**src/rtl/hb3_pkg.sv**
```systemverilog
// Shared definitions for the HB3 ramp controller and its helpers.
package hb3_pkg;

  // FSM encoding of the ramp controller.
  typedef enum logic [1:0] {
    TRACK     = 2'd0,
    STOP_RAMP = 2'd1,
    DEAD      = 2'd2
  } state_t;

  // Width of the duty command sent to the bridge driver.
  localparam int SPEED_W = 8;

  // Bits needed for a counter that runs 0..n-1 (at least one bit).
  function automatic int cnt_w(input int n);
    int w;
    w = 1;
    for (int i = 1; i < 31; i++) begin
      if ((1 << i) < n) w = i + 1;
    end
    return w;
  endfunction

endpackage

```
**src/rtl/hb3_tick_gen.sv**
```systemverilog
// Free-running prescaler producing a one-cycle strobe every STEP_DIV clocks.
module hb3_tick_gen
  import hb3_pkg::*;
#(
  parameter int STEP_DIV = 1000
) (
  input  logic clk,
  input  logic rst,
  output logic tick
);

  localparam int CW = cnt_w(STEP_DIV);
  localparam logic [CW-1:0] LAST = CW'(STEP_DIV - 1);

  logic [CW-1:0] count_reg;

  // Count 0..STEP_DIV-1 and wrap.
  always_ff @(posedge clk) begin
    if (rst) begin
      count_reg <= '0;
    end else if (count_reg == LAST) begin
      count_reg <= '0;
    end else begin
      count_reg <= count_reg + CW'(1);
    end
  end

  assign tick = (count_reg == LAST);

endmodule

```
**src/rtl/hb3_ramp_ctrl.sv**
```systemverilog
// Slew-rate limited speed/direction command for the HB3 H-bridge.
// Reversals always pass through zero speed and a dead-time hold.
module hb3_ramp_ctrl
  import hb3_pkg::*;
#(
  parameter int STEP_DIV    = 1000,
  parameter int RAMP_STEP   = 1,
  parameter int DEAD_CYCLES = 100000
) (
  input  logic               clk,
  input  logic               rst,
  input  logic [SPEED_W-1:0] target_speed,
  input  logic               target_dir,
  input  logic               stop,
  output logic [SPEED_W-1:0] speed,
  output logic               direction_control,
  output logic               busy,
  output logic               at_target
);

  localparam int DW = cnt_w(DEAD_CYCLES);
  localparam logic [DW-1:0]      DEAD_LAST = DW'(DEAD_CYCLES - 1);
  localparam logic [SPEED_W:0]   STEP9     = (SPEED_W + 1)'(RAMP_STEP);

  state_t             state_reg, state_next;
  logic [SPEED_W-1:0] speed_reg, speed_next;
  logic               dir_reg, dir_next;
  logic [DW-1:0]      dead_reg, dead_next;
  logic               estop_dead_reg, estop_dead_next;
  logic               at_target_reg;
  logic               tick;

  hb3_tick_gen #(.STEP_DIV(STEP_DIV)) u_tick (
    .clk  (clk),
    .rst  (rst),
    .tick (tick)
  );

  // One slew step toward goal in 9-bit arithmetic; lands exactly on goal
  // when it is within one step, so there is no overshoot or wrap.
  function automatic logic [SPEED_W-1:0] step_toward(input logic [SPEED_W-1:0] cur,
                                                     input logic [SPEED_W-1:0] goal);
    logic [SPEED_W:0] cur9, goal9, diff9, res9;
    cur9  = {1'b0, cur};
    goal9 = {1'b0, goal};
    diff9 = (goal9 >= cur9) ? (goal9 - cur9) : (cur9 - goal9);
    if (diff9 <= STEP9)     res9 = goal9;
    else if (goal9 > cur9)  res9 = cur9 + STEP9;
    else                    res9 = cur9 - STEP9;
    return res9[SPEED_W-1:0];
  endfunction

  // State, speed, direction and dead-time registers.
  always_ff @(posedge clk) begin
    if (rst) begin
      state_reg      <= TRACK;
      speed_reg      <= '0;
      dir_reg        <= 1'b0;
      dead_reg       <= '0;
      estop_dead_reg <= 1'b0;
      at_target_reg  <= 1'b0;
    end else begin
      state_reg      <= state_next;
      speed_reg      <= speed_next;
      dir_reg        <= dir_next;
      dead_reg       <= dead_next;
      estop_dead_reg <= estop_dead_next;
      at_target_reg  <= (state_reg == TRACK) && (speed_reg == target_speed) &&
                        (dir_reg == target_dir);
    end
  end

  // Next-state logic; any state transition suppresses the tick step.
  // estop_dead marks a dead time entered by stop, which must run to
  // completion even if the requested direction already matches.
  always_comb begin
    state_next      = state_reg;
    speed_next      = speed_reg;
    dir_next        = dir_reg;
    dead_next       = dead_reg;
    estop_dead_next = estop_dead_reg;
    if (stop) begin
      speed_next      = '0;
      state_next      = DEAD;
      dead_next       = '0;
      estop_dead_next = 1'b1;
    end else begin
      case (state_reg)
        TRACK: begin
          if (target_dir != dir_reg) begin
            if (speed_reg != '0) begin
              state_next = STOP_RAMP;
            end else begin
              state_next = DEAD;
              dead_next  = '0;
            end
          end else if (tick) begin
            speed_next = step_toward(speed_reg, target_speed);
          end
        end
        STOP_RAMP: begin
          if (target_dir == dir_reg) begin
            state_next = TRACK;
          end else if (speed_reg == '0) begin
            state_next = DEAD;
            dead_next  = '0;
          end else if (tick) begin
            speed_next = step_toward(speed_reg, '0);
          end
        end
        DEAD: begin
          speed_next = '0;
          if (!estop_dead_reg && (target_dir == dir_reg)) begin
            state_next = TRACK;
            dead_next  = '0;
          end else if (dead_reg == DEAD_LAST) begin
            dir_next        = target_dir;
            state_next      = TRACK;
            dead_next       = '0;
            estop_dead_next = 1'b0;
          end else begin
            dead_next = dead_reg + DW'(1);
          end
        end
        default: begin
          state_next = TRACK;
          speed_next = '0;
        end
      endcase
    end
  end

  assign speed             = speed_reg;
  assign direction_control = dir_reg;
  assign busy              = (state_reg != TRACK);
  assign at_target         = at_target_reg;

endmodule

```
**config.mk**
```make
export PLATFORM = asap7
export DESIGN_NAME = hb3_ramp_ctrl
export DESIGN_NICKNAME = d
export VERILOG_FILES = /design/src/rtl/hb3_pkg.sv /design/src/rtl/hb3_tick_gen.sv /design/src/rtl/hb3_ramp_ctrl.sv
export SDC_FILE = /design/constraint.sdc
export NUM_CORES = 1
export LEC_CHECK = 0
export BUFFER_PORTS_ARGS = -buffer_cell BUFx4_ASAP7_75t_R
export CAP_MARGIN = 20
export CORE_AREA = 0.5 0.5 12.1 12.3
export CORNER = BC
export DETAILED_ROUTE_END_ITERATION = 16
export DIE_AREA = 0 0 12.6 12.8
export PLACE_DENSITY_LB_ADDON = 0.05
export SLEW_MARGIN = 0
export SYNTH_ARGS = -nofsm -noshare
export SYNTH_HDL_FRONTEND = slang
export SYNTH_SLANG_ARGS = --single-unit
```
**constraint.sdc**
```tcl
# times in ps, capacitances in fF
create_clock -name clk -period 502 [get_ports clk]
set_clock_uncertainty 10 [all_clocks]
set_input_delay 25.1 -clock clk [delete_from_list [all_inputs] [get_ports clk]]
set_output_delay 25.1 -clock clk [all_outputs]
set_load 3 [all_outputs]
```
==> results.cfg, run 1 <==
[detailed_routing]
drtPass1Iterations = 3
num_vias = 3180
wl_um = 873
drc_errors = 0
ant_nets = 0
routedWlPerCell_um = 1.87
vias_per_cell = 6.81
drtIter0Drc = 46

[clocking]
cts.clk_slew.worst_paths_ps = 18
max-clock-path-buffers = 2
cts_buffers = 5
root_buffer = BUFx4
cts_num_sinks = 40
cts_tree = built
ctsResizeCount = 0
clk_latency_ps = 43
cts_setup_buffers = 0
htreeDepth = 2

[global_route]
grt_pass1_wl_mm = 1.42
first_global_vias = 2983
grt.total_usage_pct = 6.81
overflow = 0
grt_max_degree = 19

[logic_synthesis]
ys.flop_type = DFFHQNx1
synth.distinct_cells = 40
syn_area_sq_um = 45.6
synth_seq_area_share_pct = 25.6
syn-num-nets = 378
synthCells = 364
ys_ff_latch = 40
synthArstFlopShare_pct = 0
yosysWarnings = 1
syn-mean-instance-area_sq_um = 0.125

[timing]
timing_max_transition_violations_final = 0
max-slew-margin-rel_pct = 68.8
timing.hold.ws_ps = 4.57
fin_crit_ps = 388
post-route-period-util_pct = 77.3
rsz0062_at_grt = no
finalHoldViolations = 0
max_freq_mhz = 2580
setup_viol = 0
worst_pin_slew_ps = 99.8
timing.setup.tns_ps = 0
setup_slack_ps = 114

[pwr]
p_total_uw = 280
leakagePower_nw = 32.8
peakVddDrop_mv = 2.02
cellPowerDensity_nw_per_um2 = 5630

[cells_and_area]
fin_nets = 395
largest_register_ffs = 17
layout_common_cells = AND3x1, DFFHQNx1, INVx1, AO21x1, BUFx4
final.fill_count = 674
final_common_cell = AND3x1
diodes = 0
multi_input_area_sq_um = 31.1
drive_above_1_share_pct = 38.1
register_area_sq_um = 11.7
area_growth_pct = 9.31
layoutNonFillerInstCount = 467

[worst_hold_path]
min_path_type = primary input to flop
hold_path_depth = 3
min_from = target_dir
min_to = direction_control

[placement]
place_inst = 458
portBuffers = 22
dp_hpwl_um = 675
pre_cts_ws_ps = 112
place.gp.congestion = 0.535

[run_status]
outcome = completed

[floorplan]
die_h_um = 12.8
die_w_um = 12.6
start_util_pct = 34.0
row_count = 43
core_area_sq_um = 134
num_io_pins = 23
die-area_sq_um = 161

[worst_setup_path]
crit_type = flop to flop
critPathLaunchType = flop
reg2reg_slack_ps = 114
cp-end-kind = flop
cp_slowest_cell = DFFHQNx1
crit_chain = INVx1 > FAx1 > AO21x1 > OA211x2 > OR4x1 > NAND3x1 > AND5x1 > AND3x1 > AND3x1 > OA31x2
r2r_end = speed[5]
path_max_fanout = 16
required_ps = 528
cp_common_cell = AND3x1
r2r_cells = 10
slowest_delay_ps = 77
r2r_start = speed[1]
arrival_ps = 414

[job]
max_cap_viol_count = 0
-- per-layer routing --
metal | vias to the layer above | wire length, um | share of wire, % | global-route usage (%)
M1 | 1313 | - | - | -
M2 | 1745 | 367 | 42 | 15.1
M3 | 104 | 459 | 53 | 14.8
M4 | 18 | 30 | 3.4 | 1.30
M5 | 0 | 16 | 1.8 | 1.61
M6 | 0 | 0 | 0 | 0
M7 | - | 0 | 0 | 0
-- critical path: cells and delay by family (launching register included) --
family,cells,cell delay [ps]
AND/OR/NAND/NOR,5,147
buffers and inverters,1,40
adder cells (fa/ha/maj),1,36
flip-flops,1,77
AO/OA/AOI/OAI,3,68
-- power by group --
group | switching, mW | leakage (nW) | internal [mW]
clock | 0.0422 | 0.478 | 0.0261
combinational | 0.0412 | 25.7 | 0.0435
sequential | 0.00449 | 6.56 | 0.123
total | 0.0879 | 32.8 | 0.192
-- cells in the mapped netlist, types with 7 or more instances --
| master | n | share of area, % |
|---|---|---|
| OAI21x1 | 10 | 2.6 |
| OA21x2 | 14 | 3.1 |
| OR4x1 | 11 | 2.5 |
| AO21x1 | 27 | 5.2 |
| OR2x2 | 12 | 2.3 |
| AOI21x1 | 7 | 1.8 |
| AND3x1 | 46 | 8.8 |
| XNOR2x2 | 22 | 7.7 |
| AND2x2 | 22 | 4.2 |
| NAND2x1 | 18 | 3.5 |
| BUFx2 | 8 | 1.3 |
| DFFHQNx1 | 40 | 26 |
| NOR2x1 | 9 | 1.7 |
| OA211x2 | 7 | 1.8 |
| XOR2x2 | 10 | 3.5 |
| INVx1 | 32 | 3.1 |
| OA31x2 | 8 | 3.8 |
| AOI211x1 | 8 | 3.1 |
| OR3x1 | 10 | 1.9 |
-- worst max path at each step --
stage | startpoint | to | slack (ps) | cells past startpoint
2_1_floorplan | speed[1] | speed[0] | 129 | 11
3_3_place_gp | speed[1] | speed[6] | 116 | 10
3_5_place_dp | speed[1] | speed[5] | 112 | 10
4_1_cts | speed[1] | speed[5] | 114 | 10
5_1_grt | speed[1] | speed[7] | 99 | 10
6_report | speed[1] | speed[5] | 114 | 10
-- cell type report --
cell class	count	share of cell area, %
Sequential cell	40	23.4
Inverter	32	2.81
Multi-Input combinational cell	277	62.5
Tap cell	86	5.03
Clock inverter	2	0.293
Timing Repair Buffer	25	4.98
Clock buffer	5	1.02
-- cells by family (layout without fill, tap and decap cells) --
| group | after synthesis | after routing | share of synthesized area, % |
|---|---|---|---|
| buffers and inverters | 47 | 64 | 6.14 |
| and+or+nand+nor | 151 | 151 | 31.0 |
| xor gates and xnor gates | 33 | 33 | 11.6 |
| DFF | 40 | 40 | 25.6 |
| adders and majority gates | 7 | 7 | 2.34 |
| AOI/OAI and AO/OA | 86 | 86 | 23.3 |
-- per-stage QoR --
| stage | util, % | instance area (sq um) |
|---|---|---|
| after CTS | 37.1 | 49.8 |
| after global placement | 36.5 | 49.0 |
| final | 37.1 | 49.8 |
| after floorplan | - | 45.6 |
| after detailed placement | 36.5 | 49.0 |
| after global routing | 37.1 | 49.8 |
-- timing repair --
item | 4_1_cts | 5_1_grt
endpoints found under the hold margin | 1 | 0
hold buffers | 2 | 0
setup endpoints to repair | 0 | 0
Power figures use the tool's default switching activity.
==> run 2, diff against run 1 <==
Clock period 502 ps to 400 ps, I/O delays scaled along.
==> run 2 against run 1 <==
Sequential share of layout area decreased by 0.60 points. Combinational power up 29%. Final area rose by 2.6%. First-iteration DRC count up 11%. Via count increased by 0.41%. Worst hold slack got worse by 2.7 ps. Utilization up 0.98 points. Worst setup slack worse by 64 ps. Critical path type unchanged. Largest cell class unchanged. Largest power group unchanged.
==> results.cfg, run 2 (synthesis gave the netlist of run 1 again) <==
[run_status]
outcome = completed

[placement]
place_inst = 462
portBuffers = 22
place_area_sq_um = 49.4
dp_hpwl_um = 677
place.gp.congestion = 0.532

[cells_and_area]
final_common_cell = AND3x1
stdcell_area_sq_um = 51.1
layout_common_cells = AND3x1, DFFHQNx1, INVx1, AO21x1, BUFx4
diodes = 0
drive_above_1_share_pct = 39.6
largest_register_ffs = 17
area_growth_pct = 12.2
fin_nets = 404
layoutNonFillerInstCount = 477

[clocking]
clk_latency_ps = 44
htreeDepth = 2
ctsResizeCount = 0
cts.clk_slew.worst_paths_ps = 19
max-clock-path-buffers = 2
cts_num_sinks = 40
cts_tree = built
cts_buffers = 5
root_buffer = BUFx4

[worst_setup_path]
arrival_ps = 377
required_ps = 426
cp-end-kind = flop
critPathLaunchType = flop
path_max_fanout = 8
crit_type = flop to flop

[global_route]
m3_usage_pct = 14.6
grt_max_degree = 19
overflow = 0
first_global_vias = 3024
grt_use_m4_pct = 1.15
grt.total_usage_pct = 6.64
use_m2_pct = 14.5
grt_pass1_wl_mm = 1.40
gr-max-usage-layer = M3

[detailed_routing]
drtIter0Drc = 51
wl_um = 863
ant_nets = 0
drtPass1Iterations = 4
drc_errors = 0
vias_per_cell = 6.69
num_vias = 3193
routedWlPerCell_um = 1.81

[floorplan]
row_count = 43
start_util_pct = 34.0
die_h_um = 12.8
die_w_um = 12.6
die-area_sq_um = 161
core_area_sq_um = 134
num_io_pins = 23

[timing]
max-slew-margin-rel_pct = 76.0
timing.setup.tns_ps = 0
timing_max_transition_violations_final = 0
fin_crit_ps = 350
timing.hold.ws_ps = 1.83
finalHoldViolations = 0
max_freq_mhz = 2850
worst_pin_slew_ps = 76.7
setup_viol = 0
rsz0062_at_grt = no
post-route-period-util_pct = 87.6

[worst_hold_path]
min_path_type = primary input to flop

[pwr]
cellPowerDensity_nw_per_um2 = 7910
leakagePower_nw = 34.2
peakVddDrop_mv = 2.28

[job]
max_cap_viol_count = 0
-- run 2: path summary, 6_finish.rpt --
check | to | startpoint | slack (ps) | depth (start not counted)
setup / recovery | speed[5] | speed[0] | 50 | 10
hold / removal | speed[6] | target_speed[6] | 2 | 3
hold reg to reg | state_reg[0] | state_reg[1] | 34 | 1
setup reg to reg | speed[5] | speed[0] | 50 | 10
-- run 2: final cells by class --
type | instances | area, sq um
timing repair buffer | 34 | 3.19
clock inverter | 1 | 0.0729
fill | 674 | 83.0
clock buffer | 7 | 1.18
multi-input combinational | 277 | 31.1
tap | 86 | 2.51
sequential | 40 | 11.7
inverter | 32 | 1.40
-- run 2: through the flow --
stage	setup WS, ps	utilization (%)	power (mW)
after floorplan	26.9	-	0.258
after global placement	46.5	36.8	0.273
after detailed placement	46.0	36.8	0.272
after CTS	49.0	38.1	0.408
after global routing	37.0	38.1	0.416
final	49.6	38.1	0.405
-- run 2: metal layers --
| layer | part of all wire [%] | wire (um) |
|---|---|---|
| M7 | 0 | 0 |
| M6 | 0 | 0 |
| M5 | 2.0 | 17 |
| M4 | 3.4 | 29 |
| M3 | 52 | 451 |
| M2 | 42 | 364 |
-- run 2: report_power, final --
| group | internal (mW) | switching [mW] |
|---|---|---|
| Sequential | 0.154 | 0.00480 |
| Combinational | 0.0557 | 0.0530 |
| Clock | 0.0813 | 0.0556 |
| Total | 0.291 | 0.113 |
-- run 2: timing repair --
action                                 CTS  global route
endpoints found under the hold margin    6             0
hold buffers                             7             0
setup buffers                            0             0
-- run 2: critical path, cell delays in order, from the launching register on --
cell and delay (ps):
DFFHQNx1 49, OR2x2 23, FAx1 28, MAJx2 27
AOI211x1 29, OR4x1 43, NAND3x1 18, AND5x1 36
AND3x1 37, AND3x1 23, OA31x2 20
==> run 3, diff against run 2 <==
Settings changed: ABC_AREA from default to 1, CORE_AREA 0.5 0.5 12.1 12.3 to 0.5 0.5 13.3 13.5, DIE_AREA 0 0 12.6 12.8 to 0 0 13.8 14, HOLD_SLACK_MARGIN from default to 2.0.
==> run 3 against run 2 <==
Worst setup slack better by 7.0 ps. Sequential share of layout area shrank 3.9 points. Fmax rose by 2.0%. Non-clock buffer count is 1 lower.
==> results.cfg, run 3 <==
[run_status]
outcome = completed

[floorplan]
die-area_sq_um = 193
die_h_um = 14
start_util_pct = 34.1
core_area_sq_um = 165
die_w_um = 13.8
num_io_pins = 23
row_count = 48

[timing]
timing.setup.tns_ps = 0
post-route-period-util_pct = 85.8
finalHoldViolations = 0
fin_crit_ps = 343
rsz0062_at_grt = no
worst_pin_slew_ps = 76.5
timing_max_transition_violations_final = 0
setup_viol = 0
max-slew-margin-rel_pct = 76.1
max_freq_mhz = 2910

[pwr]
p_sw_share_pct = 36.4
p_clk_share_pct = 25.6
cellPowerDensity_nw_per_um2 = 8500
p_comb_share_pct = 43.4
leakagePower_nw = 40.1
internal-power_uw = 333
p_switching_uw = 191
peakVddDrop_mv = 3.34
seq_power_share_pct = 31.0

[logic_synthesis]
synthCells = 504
synth_comb_area_leader = simple AND/OR/NAND/NOR gates
syn-num-nets = 518
synth-compound-area-share_pct = 23.2
ys.flop_type = DFFHQNx1
synth_seq_area_share_pct = 20.7
ys_top_cells_by_count = INVx1, NAND2x1, NOR2x1
synth.distinct_cells = 36
synth-simple-area-share_pct = 34.7
syn_area_sq_um = 56.3
synth-xor-area-share_pct = 10.5
yosys.area.top_type = DFFHQNx1
synth_area_leaders = DFFHQNx1, NAND2x1, XOR2x2
ys_ff_latch = 40
synthArstFlopShare_pct = 0
yosysMostFrequentCell = INVx1
syn-mean-instance-area_sq_um = 0.112
yosysWarnings = 1
synth_top_area_share_pct = 20.7
yosys.area_share.adder_pct = 0.958

[worst_setup_path]
critPathLaunchType = flop
cp_num_buf_inv = 1
required_ps = 425
crit_family = simple AND/OR/NAND/NOR gates
r2r_end = speed[6]
arrival_ps = 369
slowest_delay_ps = 69
r2r_cells = 14
crit_type = flop to flop
cp_slowest_cell = DFFHQNx1
r2r_start = speed[5]
crit_end = speed[6]
cp-end-kind = flop
reg2reg_slack_ps = 57
cp.depth = 14
startpoint = speed[5]
crit_chain = XOR2x2 > NAND2x2 > NAND2x2 > OAI21x1 > NOR2x2 > NAND2x1 > NAND2x1 > NAND2x2 > NOR2x2 > NAND2x2 > INVx6 > NAND2x1 > NAND2x1 > AOI21x1
path_max_fanout = 11

[detailed_routing]
ant_nets = 0
routedWlPerCell_um = 1.80
num_vias = 3909
drc_errors = 0
wl_mm = 1.12
drtIter0Drc = 49
vias_per_cell = 6.25
drtPass1Iterations = 2

[cells_and_area]
drive_above_1_share_pct = 27.2
area_growth_pct = 9.45
largest_register_ffs = 17
fin_nets = 543
diodes = 0
final_common_cell = INVx1
final.fill_count = 869
stdcell_area_sq_um = 61.6
layout_common_cells = INVx1, NAND2x1, NOR2x1, DFFHQNx1, AND3x1

[worst_hold_path]
min_path_type = primary input to flop

[clocking]
cts_num_sinks = 40
cts.clk_slew.worst_paths_ps = 18
ctsResizeCount = 0
clk_latency_ps = 43
root_buffer = BUFx4
cts_buffers = 5
cts_tree = built
max-clock-path-buffers = 2
htreeDepth = 2

[placement]
place_area_sq_um = 60.0
portBuffers = 22
dp_hpwl_um = 920
place.gp.congestion = 0.522

[job]
max_cap_viol_count = 0

[global_route]
first_global_vias = 3734
grt_pass1_wl_mm = 1.82
overflow = 0
grt_max_degree = 16
grt.total_usage_pct = 7.41
run 3: cell types whose count changed after synthesis, sizes merged, moves of 8 or more:
cell | before | now
NOR2 | 9 | 46
NAND2 | 18 | 80
OR4 | 13 | 3
OA31 | 8 | 0
INV | 32 | 84
XNOR2 | 23 | 7
AOI21 | 7 | 33
AND3 | 47 | 34
XOR2 | 10 | 30
OAI21 | 10 | 28
OA21 | 14 | 22
OR2 | 13 | 1
OR3 | 13 | 0
run 3: power by group through the flow:
stage,logic [mW],clock network (mW),registers (mW)
6_report,0.227,0.134,0.162
2_1_floorplan,0.207,0,0.164
3_3_place_gp,0.228,0,0.168
5_1_grt,0.239,0.141,0.162
4_1_cts,0.229,0.137,0.162
3_5_place_dp,0.227,0,0.168
run 3: what timing repair did:
action	in CTS	in global routing
endpoints found under the hold margin	8	0
setup buffers	0	0
hold buffers	6	0
run 3: per-layer routing:
layer	global-route usage [%]	up-vias	routed length (um)
M6	0	0	0
M4	1.65	21	50
M1	-	1659	-
M2	18.2	2117	527
M7	0	-	0
M3	14.3	112	516
M5	1.96	0	27
run 3: how the worst min path moves through the flow:
| stage | from | to | slack (ps) | cells past startpoint |
|---|---|---|---|---|
| after floorplan | rst | estop_dead_reg | 5 | 1 |
| after global placement | rst | estop_dead_reg | 27 | 2 |
| after detailed placement | rst | estop_dead_reg | 28 | 2 |
| after CTS | target_speed[2] | speed[2] | 3 | 5 |
| after global routing | target_dir | direction_control | 3 | 4 |
| final | target_speed[2] | speed[2] | 4 | 5 |
run 3: cells by family after synthesis:
group	Yosys count
adders and majority gates	3
buffers and inverters	99
and+or+nand+nor	205
AOI/OAI and AO/OA	120
DFF	40
xor gates and xnor gates	37
run 3: cell type report:
| type | count | area (sq um) | share of cell area, % |
|---|---|---|---|
| Sequential cell | 40 | 11.7 | 18.9 |
| Clock buffer | 7 | 1.18 | 1.92 |
| Timing Repair Buffer | 33 | 3.12 | 5.06 |
| Inverter | 84 | 3.79 | 6.15 |
| Multi-Input combinational cell | 365 | 39.1 | 63.4 |
| Tap cell | 96 | 2.80 | 4.54 |
run 3: stage by stage:
stage          std cells  power (mW)  hold slack, ps  setup WS (ps)  utilization, %
3_3_place_gp         612       0.396            27.3           58.7            36.3
2_1_floorplan        504       0.371            5.26           84.9               -
6_report             625       0.524            3.82           56.6            37.3
3_5_place_dp         612       0.395            27.6           54.0            36.3
4_1_cts              625       0.528            2.53           56.4            37.3
5_1_grt              625       0.542            2.98           43.2            37.3
run 3: worst register-to-register path, stage delays in order, from the launching register on:
cell and delay [ps]:
DFFHQNx1 69, XOR2x2 44, NAND2x2 17, NAND2x2 11
OAI21x1 21, NOR2x2 34, NAND2x1 26, NAND2x1 13
NAND2x2 11, NOR2x2 12, NAND2x2 26, INVx6 13
NAND2x1 12, NAND2x1 8, AOI21x1 9
